`config.mk`:
```
export PLATFORM = ihp-sg13g2
export DESIGN_NAME = pipe_controller_flat
export DESIGN_NICKNAME = d
export VERILOG_FILES = /design/src/rtl/pipe_controller_pkg.sv /design/src/rtl/pipe_controller_if.sv /design/src/rtl/pipe_controller_decoder.sv /design/src/rtl/pipe_controller.sv /design/src/flat_wrapper.sv
export SDC_FILE = /design/constraint.sdc
export NUM_CORES = 1
export LEC_CHECK = 0
export BUFFER_PORTS_ARGS = -buffer_cell sg13g2_buf_2
export CAP_MARGIN = 20
export CORE_UTILIZATION = 30
export DETAILED_ROUTE_END_ITERATION = 16
export PLACE_DENSITY = 0.58
export SLEW_MARGIN = 20
export SYNTH_ARGS = -nofsm -noshare
export SYNTH_HDL_FRONTEND = slang
export SYNTH_HIERARCHICAL = 1
export SYNTH_SLANG_ARGS = --single-unit
```
`constraint.sdc`:
```
create_clock -name clk -period 1.2 [get_ports clk]
set_clock_uncertainty 0.05 [all_clocks]
set_input_delay 0.24 -clock clk [delete_from_list [all_inputs] [get_ports clk]]
set_output_delay 0.24 -clock clk [all_outputs]
set_load 0.05 [all_outputs]
```
`src/rtl/pipe_controller_pkg.sv`:
```
// Shared CPU control types and encodings (package lib_cpu) for the
// pipeline controller and its decoder.
package lib_cpu;

    typedef logic [5:0] OPECODE;
    typedef logic [5:0] FUNCT;
    typedef logic [1:0] FWD_SEL;

    localparam OPECODE OP_RTYPE = 6'b000000;
    localparam OPECODE OP_LW    = 6'b100011;
    localparam OPECODE OP_SW    = 6'b101011;
    localparam OPECODE OP_BEQ   = 6'b000100;
    localparam OPECODE OP_ADDI  = 6'b001000;
    localparam OPECODE OP_J     = 6'b000010;

    localparam FUNCT FN_ADD = 6'b100000;
    localparam FUNCT FN_SUB = 6'b100010;
    localparam FUNCT FN_AND = 6'b100100;
    localparam FUNCT FN_OR  = 6'b100101;
    localparam FUNCT FN_SLT = 6'b101010;

    typedef enum logic [1:0] {
        ALU_OP_ADD   = 2'b00,
        ALU_OP_SUB   = 2'b01,
        ALU_OP_FUNCT = 2'b10
    } alu_op_t;

    localparam logic [2:0] ALU_ADD = 3'b010;
    localparam logic [2:0] ALU_SUB = 3'b110;
    localparam logic [2:0] ALU_AND = 3'b000;
    localparam logic [2:0] ALU_OR  = 3'b001;
    localparam logic [2:0] ALU_SLT = 3'b111;

    localparam FWD_SEL FWD_REG = 2'b00;
    localparam FWD_SEL FWD_W   = 2'b01;
    localparam FWD_SEL FWD_M   = 2'b10;

    typedef struct packed {
        logic reg_write;
        logic mem_to_reg;
        logic mem_write;
        logic branch;
        logic alu_src;
        logic reg_dst;
        logic jump;
    } ctrl_t;

    // Unknown funct codes fall back to add so stray R-types stay harmless.
    function automatic logic [2:0] alu_decode(alu_op_t alu_op, FUNCT funct);
        logic [2:0] r;
        r = ALU_ADD;
        case (alu_op)
            ALU_OP_SUB: r = ALU_SUB;
            ALU_OP_FUNCT: begin
                case (funct)
                    FN_ADD:  r = ALU_ADD;
                    FN_SUB:  r = ALU_SUB;
                    FN_AND:  r = ALU_AND;
                    FN_OR:   r = ALU_OR;
                    FN_SLT:  r = ALU_SLT;
                    default: r = ALU_ADD;
                endcase
            end
            default: r = ALU_ADD;
        endcase
        return r;
    endfunction

endpackage

```
`src/rtl/pipe_controller_if.sv`:
```
// Decode-stage inputs and per-stage control outputs of the pipeline controller.
// master = datapath side, slave = controller side.
interface pipe_ctrl_if #(
    parameter int REG_ADDR_W = 5,
    parameter int ALU_CTRL_W = 3
);
    lib_cpu::OPECODE        op_d;
    lib_cpu::FUNCT          funct_d;
    logic [REG_ADDR_W-1:0]  rs_d;
    logic [REG_ADDR_W-1:0]  rt_d;
    logic [REG_ADDR_W-1:0]  rd_d;
    logic                   zero_e;

    logic                   stall_f;
    logic                   stall_d;
    logic                   flush_d;
    logic                   jmp_d;
    logic                   pc_src_e;
    logic                   alu_src_e;
    logic                   reg_dst_e;
    logic [ALU_CTRL_W-1:0]  alu_ctrl_e;
    lib_cpu::FWD_SEL        fwd_a_e;
    lib_cpu::FWD_SEL        fwd_b_e;
    logic                   write_enab_m;
    logic                   reg_write_w;
    logic                   mem_to_reg_w;
    logic [REG_ADDR_W-1:0]  write_reg_w;

    modport master (
        output op_d, funct_d, rs_d, rt_d, rd_d, zero_e,
        input  stall_f, stall_d, flush_d, jmp_d, pc_src_e, alu_src_e, reg_dst_e,
               alu_ctrl_e, fwd_a_e, fwd_b_e, write_enab_m, reg_write_w,
               mem_to_reg_w, write_reg_w
    );

    modport slave (
        input  op_d, funct_d, rs_d, rt_d, rd_d, zero_e,
        output stall_f, stall_d, flush_d, jmp_d, pc_src_e, alu_src_e, reg_dst_e,
               alu_ctrl_e, fwd_a_e, fwd_b_e, write_enab_m, reg_write_w,
               mem_to_reg_w, write_reg_w
    );
endinterface

```
`src/rtl/pipe_controller_decoder.sv`:
```
// Combinational D-stage decoder (pipe_decoder): opcode/funct to control bundle.
// Unrecognised opcodes give an all-zero bundle, ALU control included.
module pipe_decoder
    import lib_cpu::*;
#(
    parameter int ALU_CTRL_W = 3
) (
    input  OPECODE                op,
    input  FUNCT                  funct,
    output ctrl_t                 ctrl,
    output logic [ALU_CTRL_W-1:0] alu_ctrl
);

    alu_op_t alu_op;
    logic    known;

    always_comb begin
        ctrl   = '0;
        alu_op = ALU_OP_ADD;
        known  = 1'b1;
        case (op)
            OP_RTYPE: begin
                ctrl.reg_write = 1'b1;
                ctrl.reg_dst   = 1'b1;
                alu_op         = ALU_OP_FUNCT;
            end
            OP_LW: begin
                ctrl.reg_write  = 1'b1;
                ctrl.mem_to_reg = 1'b1;
                ctrl.alu_src    = 1'b1;
            end
            OP_SW: begin
                ctrl.mem_write = 1'b1;
                ctrl.alu_src   = 1'b1;
            end
            OP_BEQ: begin
                ctrl.branch = 1'b1;
                alu_op      = ALU_OP_SUB;
            end
            OP_ADDI: begin
                ctrl.reg_write = 1'b1;
                ctrl.alu_src   = 1'b1;
            end
            OP_J:    ctrl.jump = 1'b1;
            default: known = 1'b0;
        endcase
        alu_ctrl = known ? ALU_CTRL_W'(alu_decode(alu_op, funct)) : '0;
    end

endmodule

```
`src/rtl/pipe_controller.sv`:
```
// Pipeline controller: D->E->M->W control registers, hazard stall/flush and
// operand forwarding. Define PIPE_CTRL_FORWARD_EN for forwarding; without it,
// any E/M dependency stalls and forwarding stays at the register file.
module pipe_controller
    import lib_cpu::*;
#(
    parameter int REG_ADDR_W = 5,
    parameter int ALU_CTRL_W = 3
) (
    input  logic      clk,
    input  logic      reset,
    pipe_ctrl_if.slave bus
);

    typedef struct packed {
        logic                  reg_write;
        logic                  mem_to_reg;
        logic                  mem_write;
        logic                  branch;
        logic                  alu_src;
        logic                  reg_dst;
        logic [ALU_CTRL_W-1:0] alu_ctrl;
        logic [REG_ADDR_W-1:0] rt;
        logic [REG_ADDR_W-1:0] rd;
    } e_reg_t;

    typedef struct packed {
        logic                  reg_write;
        logic                  mem_to_reg;
        logic                  mem_write;
        logic [REG_ADDR_W-1:0] write_reg;
    } m_reg_t;

    typedef struct packed {
        logic                  reg_write;
        logic                  mem_to_reg;
        logic [REG_ADDR_W-1:0] write_reg;
    } w_reg_t;

    ctrl_t                 ctrl_d;
    logic [ALU_CTRL_W-1:0] alu_ctrl_d;
    e_reg_t                e_q, e_d;
    m_reg_t                m_q;
    w_reg_t                w_q;
    logic [REG_ADDR_W-1:0] write_reg_e;
    logic                  pc_src, hazard, stall, bubble_e;

    function automatic logic dep(logic [REG_ADDR_W-1:0] src, logic we,
                                 logic [REG_ADDR_W-1:0] dst);
        return we && (src != '0) && (src == dst);
    endfunction

    pipe_decoder #(.ALU_CTRL_W(ALU_CTRL_W)) u_decoder (
        .op       (bus.op_d),
        .funct    (bus.funct_d),
        .ctrl     (ctrl_d),
        .alu_ctrl (alu_ctrl_d)
    );

    assign write_reg_e = e_q.reg_dst ? e_q.rd : e_q.rt;
    assign pc_src      = e_q.branch & bus.zero_e;
    // A taken branch kills both the stalled instruction and any jump in D.
    assign stall       = hazard & ~pc_src;
    assign bubble_e    = stall | pc_src;

`ifdef PIPE_CTRL_FORWARD_EN
    logic [REG_ADDR_W-1:0] rs_e;

    always_ff @(posedge clk or posedge reset) begin
        if (reset)         rs_e <= '0;
        else if (bubble_e) rs_e <= '0;
        else               rs_e <= bus.rs_d;
    end

    assign hazard = e_q.mem_to_reg & (dep(bus.rs_d, e_q.reg_write, e_q.rt) |
                                      dep(bus.rt_d, e_q.reg_write, e_q.rt));
    assign bus.fwd_a_e = dep(rs_e, m_q.reg_write, m_q.write_reg) ? FWD_M :
                         dep(rs_e, w_q.reg_write, w_q.write_reg) ? FWD_W : FWD_REG;
    assign bus.fwd_b_e = dep(e_q.rt, m_q.reg_write, m_q.write_reg) ? FWD_M :
                         dep(e_q.rt, w_q.reg_write, w_q.write_reg) ? FWD_W : FWD_REG;
`else
    assign hazard = dep(bus.rs_d, e_q.reg_write, write_reg_e) |
                    dep(bus.rt_d, e_q.reg_write, write_reg_e) |
                    dep(bus.rs_d, m_q.reg_write, m_q.write_reg) |
                    dep(bus.rt_d, m_q.reg_write, m_q.write_reg);
    assign bus.fwd_a_e = FWD_REG;
    assign bus.fwd_b_e = FWD_REG;
`endif

    always_comb begin
        e_d = '0;
        if (!bubble_e) begin
            e_d.reg_write  = ctrl_d.reg_write;
            e_d.mem_to_reg = ctrl_d.mem_to_reg;
            e_d.mem_write  = ctrl_d.mem_write;
            e_d.branch     = ctrl_d.branch;
            e_d.alu_src    = ctrl_d.alu_src;
            e_d.reg_dst    = ctrl_d.reg_dst;
            e_d.alu_ctrl   = alu_ctrl_d;
            e_d.rt         = bus.rt_d;
            e_d.rd         = bus.rd_d;
        end
    end

    always_ff @(posedge clk or posedge reset) begin
        if (reset) begin
            e_q <= '0;
            m_q <= '0;
            w_q <= '0;
        end else begin
            e_q <= e_d;
            m_q.reg_write  <= e_q.reg_write;
            m_q.mem_to_reg <= e_q.mem_to_reg;
            m_q.mem_write  <= e_q.mem_write;
            m_q.write_reg  <= write_reg_e;
            w_q.reg_write  <= m_q.reg_write;
            w_q.mem_to_reg <= m_q.mem_to_reg;
            w_q.write_reg  <= m_q.write_reg;
        end
    end

    // Decode is combinational, so the jump output is masked during reset.
    assign bus.jmp_d        = ctrl_d.jump & ~pc_src & ~reset;
    assign bus.flush_d      = pc_src | bus.jmp_d;
    assign bus.stall_f      = stall;
    assign bus.stall_d      = stall;
    assign bus.pc_src_e     = pc_src;
    assign bus.alu_src_e    = e_q.alu_src;
    assign bus.reg_dst_e    = e_q.reg_dst;
    assign bus.alu_ctrl_e   = e_q.alu_ctrl;
    assign bus.write_enab_m = m_q.mem_write;
    assign bus.reg_write_w  = w_q.reg_write;
    assign bus.mem_to_reg_w = w_q.mem_to_reg;
    assign bus.write_reg_w  = w_q.write_reg;

endmodule

```
`src/flat_wrapper.sv`:
```
// flat-port wrapper written by rule: the top's interface ports become plain ports
module pipe_controller_flat import lib_cpu::*;
#(
    parameter int REG_ADDR_W = 5,
    parameter int ALU_CTRL_W = 3
)
  (clk, reset, bus_op_d, bus_funct_d, bus_rs_d, bus_rt_d, bus_rd_d, bus_zero_e, bus_stall_f, bus_stall_d, bus_flush_d, bus_jmp_d, bus_pc_src_e, bus_alu_src_e, bus_reg_dst_e, bus_alu_ctrl_e, bus_fwd_a_e, bus_fwd_b_e, bus_write_enab_m, bus_reg_write_w, bus_mem_to_reg_w, bus_write_reg_w);
  pipe_ctrl_if #(.REG_ADDR_W(REG_ADDR_W), .ALU_CTRL_W(ALU_CTRL_W)) bus_i ();
  input  logic clk;
  input  logic reset;
  input wire logic [$bits(bus_i.op_d)-1:0] bus_op_d;
  input wire logic [$bits(bus_i.funct_d)-1:0] bus_funct_d;
  input wire logic [$bits(bus_i.rs_d)-1:0] bus_rs_d;
  input wire logic [$bits(bus_i.rt_d)-1:0] bus_rt_d;
  input wire logic [$bits(bus_i.rd_d)-1:0] bus_rd_d;
  input wire logic [$bits(bus_i.zero_e)-1:0] bus_zero_e;
  output wire logic [$bits(bus_i.stall_f)-1:0] bus_stall_f;
  output wire logic [$bits(bus_i.stall_d)-1:0] bus_stall_d;
  output wire logic [$bits(bus_i.flush_d)-1:0] bus_flush_d;
  output wire logic [$bits(bus_i.jmp_d)-1:0] bus_jmp_d;
  output wire logic [$bits(bus_i.pc_src_e)-1:0] bus_pc_src_e;
  output wire logic [$bits(bus_i.alu_src_e)-1:0] bus_alu_src_e;
  output wire logic [$bits(bus_i.reg_dst_e)-1:0] bus_reg_dst_e;
  output wire logic [$bits(bus_i.alu_ctrl_e)-1:0] bus_alu_ctrl_e;
  output wire logic [$bits(bus_i.fwd_a_e)-1:0] bus_fwd_a_e;
  output wire logic [$bits(bus_i.fwd_b_e)-1:0] bus_fwd_b_e;
  output wire logic [$bits(bus_i.write_enab_m)-1:0] bus_write_enab_m;
  output wire logic [$bits(bus_i.reg_write_w)-1:0] bus_reg_write_w;
  output wire logic [$bits(bus_i.mem_to_reg_w)-1:0] bus_mem_to_reg_w;
  output wire logic [$bits(bus_i.write_reg_w)-1:0] bus_write_reg_w;
  assign bus_i.op_d = bus_op_d;
  assign bus_i.funct_d = bus_funct_d;
  assign bus_i.rs_d = bus_rs_d;
  assign bus_i.rt_d = bus_rt_d;
  assign bus_i.rd_d = bus_rd_d;
  assign bus_i.zero_e = bus_zero_e;
  assign bus_stall_f = bus_i.stall_f;
  assign bus_stall_d = bus_i.stall_d;
  assign bus_flush_d = bus_i.flush_d;
  assign bus_jmp_d = bus_i.jmp_d;
  assign bus_pc_src_e = bus_i.pc_src_e;
  assign bus_alu_src_e = bus_i.alu_src_e;
  assign bus_reg_dst_e = bus_i.reg_dst_e;
  assign bus_alu_ctrl_e = bus_i.alu_ctrl_e;
  assign bus_fwd_a_e = bus_i.fwd_a_e;
  assign bus_fwd_b_e = bus_i.fwd_b_e;
  assign bus_write_enab_m = bus_i.write_enab_m;
  assign bus_reg_write_w = bus_i.reg_write_w;
  assign bus_mem_to_reg_w = bus_i.mem_to_reg_w;
  assign bus_write_reg_w = bus_i.write_reg_w;
  pipe_controller #(.REG_ADDR_W(REG_ADDR_W), .ALU_CTRL_W(ALU_CTRL_W)) u_core (.clk(clk), .reset(reset), .bus(bus_i));
endmodule
```
==> summary.txt, run 1 <==
Route
  – Via-to-Cell Ratio: 5.32
  – Antenna viol nets, final: 0
  – Routed wire length: 5690 um
  – 1st-iter DRT viols: 48
  – Wire length per cell: 23.7 um
  – Vias: 1276
  – Remaining DRCs: 0
  – DRT Pass-1 Iters: 4

Outcome
  – Failing checks: negative setup slack
  – Status: finished with violations

Worst hold path
  – WHS Endpoint: u_core/e_q[4]
  – Worst Hold Class: input port to flop
  – Hold path depth: 2
  – Worst hold start: bus_rd_d[4]

Finish
  – Ratio of cells with drive above 1 in the final layout: 0.342
  – Non-filler instance count after layout: 240
  – NumNets Final: 265
  – Area Growth Syn to Fin: 31.9%
  – N_diodes: 0

Logic synthesis
  – Mapped Area: 2970 um^2
  – Synth area leaders: dfrbpq_1, xor2_1, and4_1, mux2_2, buf_1
  – Mapped Cells: 150
  – Syn avg cell area: 19.8 um^2
  – Cell taking the most area after synthesis: dfrbpq_1
  – Sequential fraction of the synthesis area: 0.560
  – Synth warn: 5
  – Post-synth cell types: 23
  – Top cells by count, synth: dfrbpq_1, xor2_1, and4_1
  – Yosys top cell area share: 0.560
  – Most used standard cell by instance count after synthesis: dfrbpq_1
  – Synth Flop Type: dfrbpq_1
  – Yosys reg bits: 34

GRT
  – GRT Overall Usage: 0.0462
  – GRT Metal2 Usage: 0.110
  – First-pass GRT wire length: 8890 um
  – Metal3 Usage GRT: 0.0786
  – Global Route Metal4 Usage: 0
  – GRT busiest layer: Metal2
  – Largest net degree at the start of global routing: 9
  – Remaining global-route overflow: 0
  – Vias in the first global route: 1400
  – Initial antenna violation count: 0

Power and ir drop
  – Cell Pwr Density: 605 nW/um^2
  – Worst IR Drop VDD: 0.00940 V
  – Power Total: 0.00237 W
  – Leakage power: 361 nW

Die
  – Initial Util: 0.318
  – Rows: 25
  – Die W: 135 um
  – Core footprint: 9340 um^2
  – Die area: 18100 um^2
  – Tapcells: 0
  – Die H: 135 um
  – Top Ports: 52

Timing
  – Final setup vio count: 21
  – Final Hold Viols: 0
  – Unrepaired setup endpoints after global routing: yes
  – Fmax: 626 MHz
  – Slew @ Worst Pin: 221 ps
  – Max-fanout violation count: 0
  – Max transition margin: 0.912
  – Period utilization: 1.33
  – Final worst slack: -397 ps
  – Min Clock Period, post-route: 1600 ps
  – Final Max Slew Viols: 0

Critical path
  – CP peak stage delay: 230 ps
  – Slowest CP cell: dfrbpq_2
  – Largest fanout on the critical path: 6
  – Reg2Reg Setup Slack: -160 ps
  – Reg-to-reg startpoint: u_core/bus.reg_dst_e
  – Kind of critical path: flop to output port
  – FF-to-FF End: u_core/e_q[16]
  – Worst-case reg-to-reg path depth: 9
  – CP Capture Type: output port
  – CP Cell Sequence: mux2_2, xor2_1, nor4_2, a22oi_1, a21oi_2, buf_8
  – Crit-path leading delay family: compound AO/OA/AOI/OAI gates
  – CP arrival: 1310 ps
  – CP Launch Type: flop
  – CP Data Required Time: 910 ps
  – Buf/Inv on CP: 1

Placement
  – Placed Cells: 222
  – Placer Congestion: 0.510
  – Detail Placement HPWL: 4570 um
  – Buffers on Ports: 47

Run
  – Max cap viols: 0

CTS
  – CTS tree: done
  – H-tree depth: 3
  – Longest Clk Path Bufs: 2
  – CTS Sinks: 34
  – Clock Latency Late Sink: 220 ps
  – Clk slew on worst S/H paths: 40 ps
  – Hold_buf cts: 0
  – Clock root buffer: buf_4
  – Number of buffers created by CTS: 9
==> per-layer routing <==
layer | share of wire | routed length [um]
Metal2 | 0.51 | 2880
Metal3 | 0.48 | 2740
Metal4 | 0.011 | 64
Metal5 | 0 | 0
==> logic make-up (layout without fill, tap and decap cells) <==
| kind of cell | after synthesis | count (layout) | share of synthesized area |
|---|---|---|---|
| xor+xnor | 20 | 20 | 0.0976 |
| compound gates | 11 | 11 | 0.0354 |
| other cells | 1 | 4 | 0.00244 |
| buf+inv | 25 | 112 | 0.0592 |
| simple gates | 54 | 54 | 0.212 |
| flops | 34 | 34 | 0.560 |
| mux | 5 | 5 | 0.0336 |
==> how the worst max path moves through the flow <==
| stage | from | to | slack, ps | depth (start not counted) |
|---|---|---|---|---|
| global placement | bus_rt_d[4] | u_core/bus.alu_ctrl_e[0] | -220 | 8 |
| floorplan | u_core/bus.reg_dst_e | bus_stall_f | -450 | 7 |
| CTS | u_core/bus.reg_dst_e | bus_stall_f | -430 | 6 |
| finish | u_core/bus.reg_dst_e | bus_stall_f | -400 | 6 |
| global route | u_core/bus.reg_dst_e | bus_stall_d | -520 | 6 |
| detailed placement | bus_rt_d[4] | u_core/e_q[15] | -250 | 8 |
==> placed cells by master (no fill, tap or decap), types with 2 or more instances in the layout <==
cell       n
buf_2     49
dfrbpq_1  33
buf_1     29
xor2_1    20
and4_1    19
inv_1     16
buf_4     10
buf_8      7
mux2_2     5
nor2_1     5
nor3_1     5
nor4_1     5
nor4_2     4
tielo      4
a21oi_1    4
o21ai_1    3
a22oi_1    3
nor2b_1    3
nand2_1    2
or4_1      2
or2_1      2
==> layout make-up <==
cell class / count / area (um^2)
clock buffer: 10 / 138
tie: 4 / 29.0
multi-input combinational: 90 / 1170
clock inverter: 6 / 32.7
sequential: 34 / 1670
inverter: 11 / 61.7
timing repair buffer: 85 / 827
fill: 583 / 5420
==> timing repair <==
action                     4_1_cts  5_1_grt
pin swaps                        5        2
setup endpoints to repair       23       24
gates resized for setup         18        5
setup buffers                   33        1
==> metrics by stage <==
step	hold WS [ps]	utilization	setup slack (ps)	setup TNS (ps)	area, um^2
6_report	135	0.420	-397	-3350	3920
4_1_cts	124	0.419	-426	-4690	3920
2_1_floorplan	134	-	-450	-1000	3020
3_3_place_gp	134	0.385	-224	-4470	3590
5_1_grt	118	0.420	-516	-5400	3920
3_5_place_dp	136	0.385	-252	-4930	3590
==> flip-flops by register name, indices dropped and copies added, names as in the netlist <==
register and count:
u_core/bus.write_reg_w 5, u_core/bus.reg_write_w 1, u_core/m_q 7, u_core/bus.mem_to_reg_w 1, u_core/bus.write_enab_m 1, u_core/bus.reg_dst_e 1, u_core/bus.alu_ctrl_e 3, u_core/bus.alu_src_e 1
u_core/e_q 14
==> worst reg2reg max path: stages, from the launching register on <==
cell and delay, ps:
dfrbpq_2 230, mux2_2 200, buf_2 80, xor2_1 70, nor2_1 40, a22oi_1 140
buf_1 120, buf_8 80, buf_8 70, and4_1 140
==> report_power, final <==
part           switching [W]  internal (W)
logic               0.000126      0.000101
registers          0.0000123       0.00156
clock network       0.000276      0.000299
(Power assumes the default switching activity.)
==> run 2, diff against run 1 <==
--- a/config.mk
+++ b/config.mk
@@ -7,9 +7,9 @@
 export LEC_CHECK = 0
 export BUFFER_PORTS_ARGS = -buffer_cell sg13g2_buf_2
 export CAP_MARGIN = 20
-export CORE_UTILIZATION = 30
+export CORE_UTILIZATION = 47
 export DETAILED_ROUTE_END_ITERATION = 16
-export PLACE_DENSITY = 0.58
+export PLACE_DENSITY = 0.82
 export SLEW_MARGIN = 20
 export SYNTH_ARGS = -nofsm -noshare
 export SYNTH_HDL_FRONTEND = slang
==> summary.txt, run 2 (same netlist as run 1, synthesis figures left out) <==
CTS
  – Clock root buffer: buf_4
  – Longest Clk Path Bufs: 2
  – H-tree depth: 3
  – Clock Latency Late Sink: 220 ps
  – Number of buffers created by CTS: 9
  – CTS tree: done
  – Hold_buf cts: 0
  – CTS Sinks: 34
  – Clk slew on worst S/H paths: 40 ps

Finish
  – NumNets Final: 264
  – Final Cell Area: 4040 um^2
  – Ratio of cells with drive above 1 in the final layout: 0.357
  – Leading cell type in the layout, fill and taps excluded: buf_2
  – Most frequent cells in the layout: buf_2, dfrbpq_1, buf_1
  – Fill cells: 283
  – Final Util: 0.675
  – N_diodes: 0
  – Largest register FFs: 14
  – Most flop-heavy register: u_core/e_q
  – Area Growth Syn to Fin: 35.8%

Placement
  – Detail Placement HPWL: 4150 um
  – Post-DP Area: 3630 um^2
  – Buffers on Ports: 47
  – Placer Congestion: 0.533

Power and ir drop
  – Worst IR Drop VDD: 0.00321 V
  – Leakage power: 154 nW
  – Power Total: 0.00236 W
  – Cell Pwr Density: 586 nW/um^2

Die
  – Rows: 20
  – Die area: 13100 um^2
  – Core footprint: 5990 um^2
  – Die H: 115 um
  – Initial Util: 0.497
  – Tapcells: 0
  – Die W: 115 um
  – Top Ports: 52

Critical path
  – Kind of critical path: flop to output port
  – CP Launch Type: flop
  – Largest fanout on the critical path: 6
  – CP arrival: 1330 ps
  – CP Data Required Time: 910 ps
  – CP Capture Type: output port

GRT
  – Vias in the first global route: 1422
  – Initial antenna violation count: 0
  – First-pass GRT wire length: 8730 um
  – Remaining global-route overflow: 0
  – GRT Overall Usage: 0.0623
  – Largest net degree at the start of global routing: 9

Route
  – Remaining DRCs: 0
  – Routed wire length: 5850 um
  – Via-to-Cell Ratio: 5.63
  – 1st-iter DRT viols: 67
  – Wire length per cell: 24.6 um
  – Antenna viol nets, final: 0
  – Vias: 1341
  – DRT Pass-1 Iters: 4

Timing
  – Unrepaired setup endpoints after global routing: yes
  – Min Clock Period, post-route: 1620 ps
  – Max transition margin: 0.910
  – Final setup vio count: 23
  – Fmax: 616 MHz
  – Final Max Slew Viols: 0
  – Final Hold Viols: 0
  – Max-fanout violation count: 0
  – Slew @ Worst Pin: 226 ps
  – Period utilization: 1.35
  – Total negative slack: -4550 ps
  – Final worst slack: -422 ps

Run
  – Max cap viols: 0

Worst hold path
  – Worst Hold Class: input port to flop

Outcome
  – Status: finished with violations
  – Failing checks: negative setup slack
[run 2: changes by cell type in the layout (fill, tap and decap cells not counted)]
cell / delta
buf_1: -4
buf_8: +1
buf_2: -2
nor2_1: -1
nor2_2: +1
buf_16: +3
[run 2: path summary, 6_finish.rpt]
kind / from / to / slack (ps) / cells past startpoint
worst max-delay path: u_core/bus.reg_dst_e / bus_stall_d / -420 / 6
worst min-delay path: bus_rd_d[2] / u_core/e_q[2] / 130 / 2
worst max register to register: u_core/bus.reg_dst_e / u_core/e_q[16] / -220 / 9
worst min register to register: u_core/e_q[17] / u_core/m_q[6] / 140 / 0
max in group asynchronous: reset / u_core/bus.reg_write_w / 450 / 4
min in group asynchronous: reset / u_core/e_q[4] / 250 / 2
[run 2: layer usage]
metal	GRT usage	wire, um	up-vias
Metal3	0.0988	2330	36
Metal2	0.151	3300	592
Metal1	-	-	713
Metal4	0.00663	220	0
Metal5	0	0	-
[run 2: area by class of cell]
cell class / instances / area (um^2) / share of cell area
Clock inverter: 6 / 32.7 / 0.00809
Timing Repair Buffer: 84 / 947 / 0.235
Multi-Input combinational cell: 90 / 1170 / 0.290
Sequential cell: 34 / 1670 / 0.413
Clock buffer: 9 / 131 / 0.0323
Inverter: 11 / 61.7 / 0.0153
Tie cell: 4 / 29.0 / 0.00719
[run 2: report_power, final]
part / internal, W / total (W) / switching, W
sequential: 0.00156 / 0.00157 / 0.0000121
combinational: 0.000109 / 0.000241 / 0.000131
clock: 0.000289 / 0.000554 / 0.000265
[run 2: critical path, stage by stage, from the launching register on]
cell	delay, ps
dfrbpq_2	230
mux2_2	220
xor2_1	110
nor4_2	140
a22oi_1	150
a21oi_2	140
buf_8	120
[run 2: per-stage QoR]
stage	hold slack (ps)	instances	worst slack [ps]
2_1_floorplan	134	153	-450
3_3_place_gp	135	220	-203
3_5_place_dp	135	220	-224
4_1_cts	125	235	-426
5_1_grt	104	238	-526
6_report	129	238	-422
[run 2: repair_timing]
action                                  in CTS  in global routing
gates resized for setup                      8                 15
pin swaps                                    1                  2
endpoints found under the setup margin      23                 23
setup buffers                                1                  3
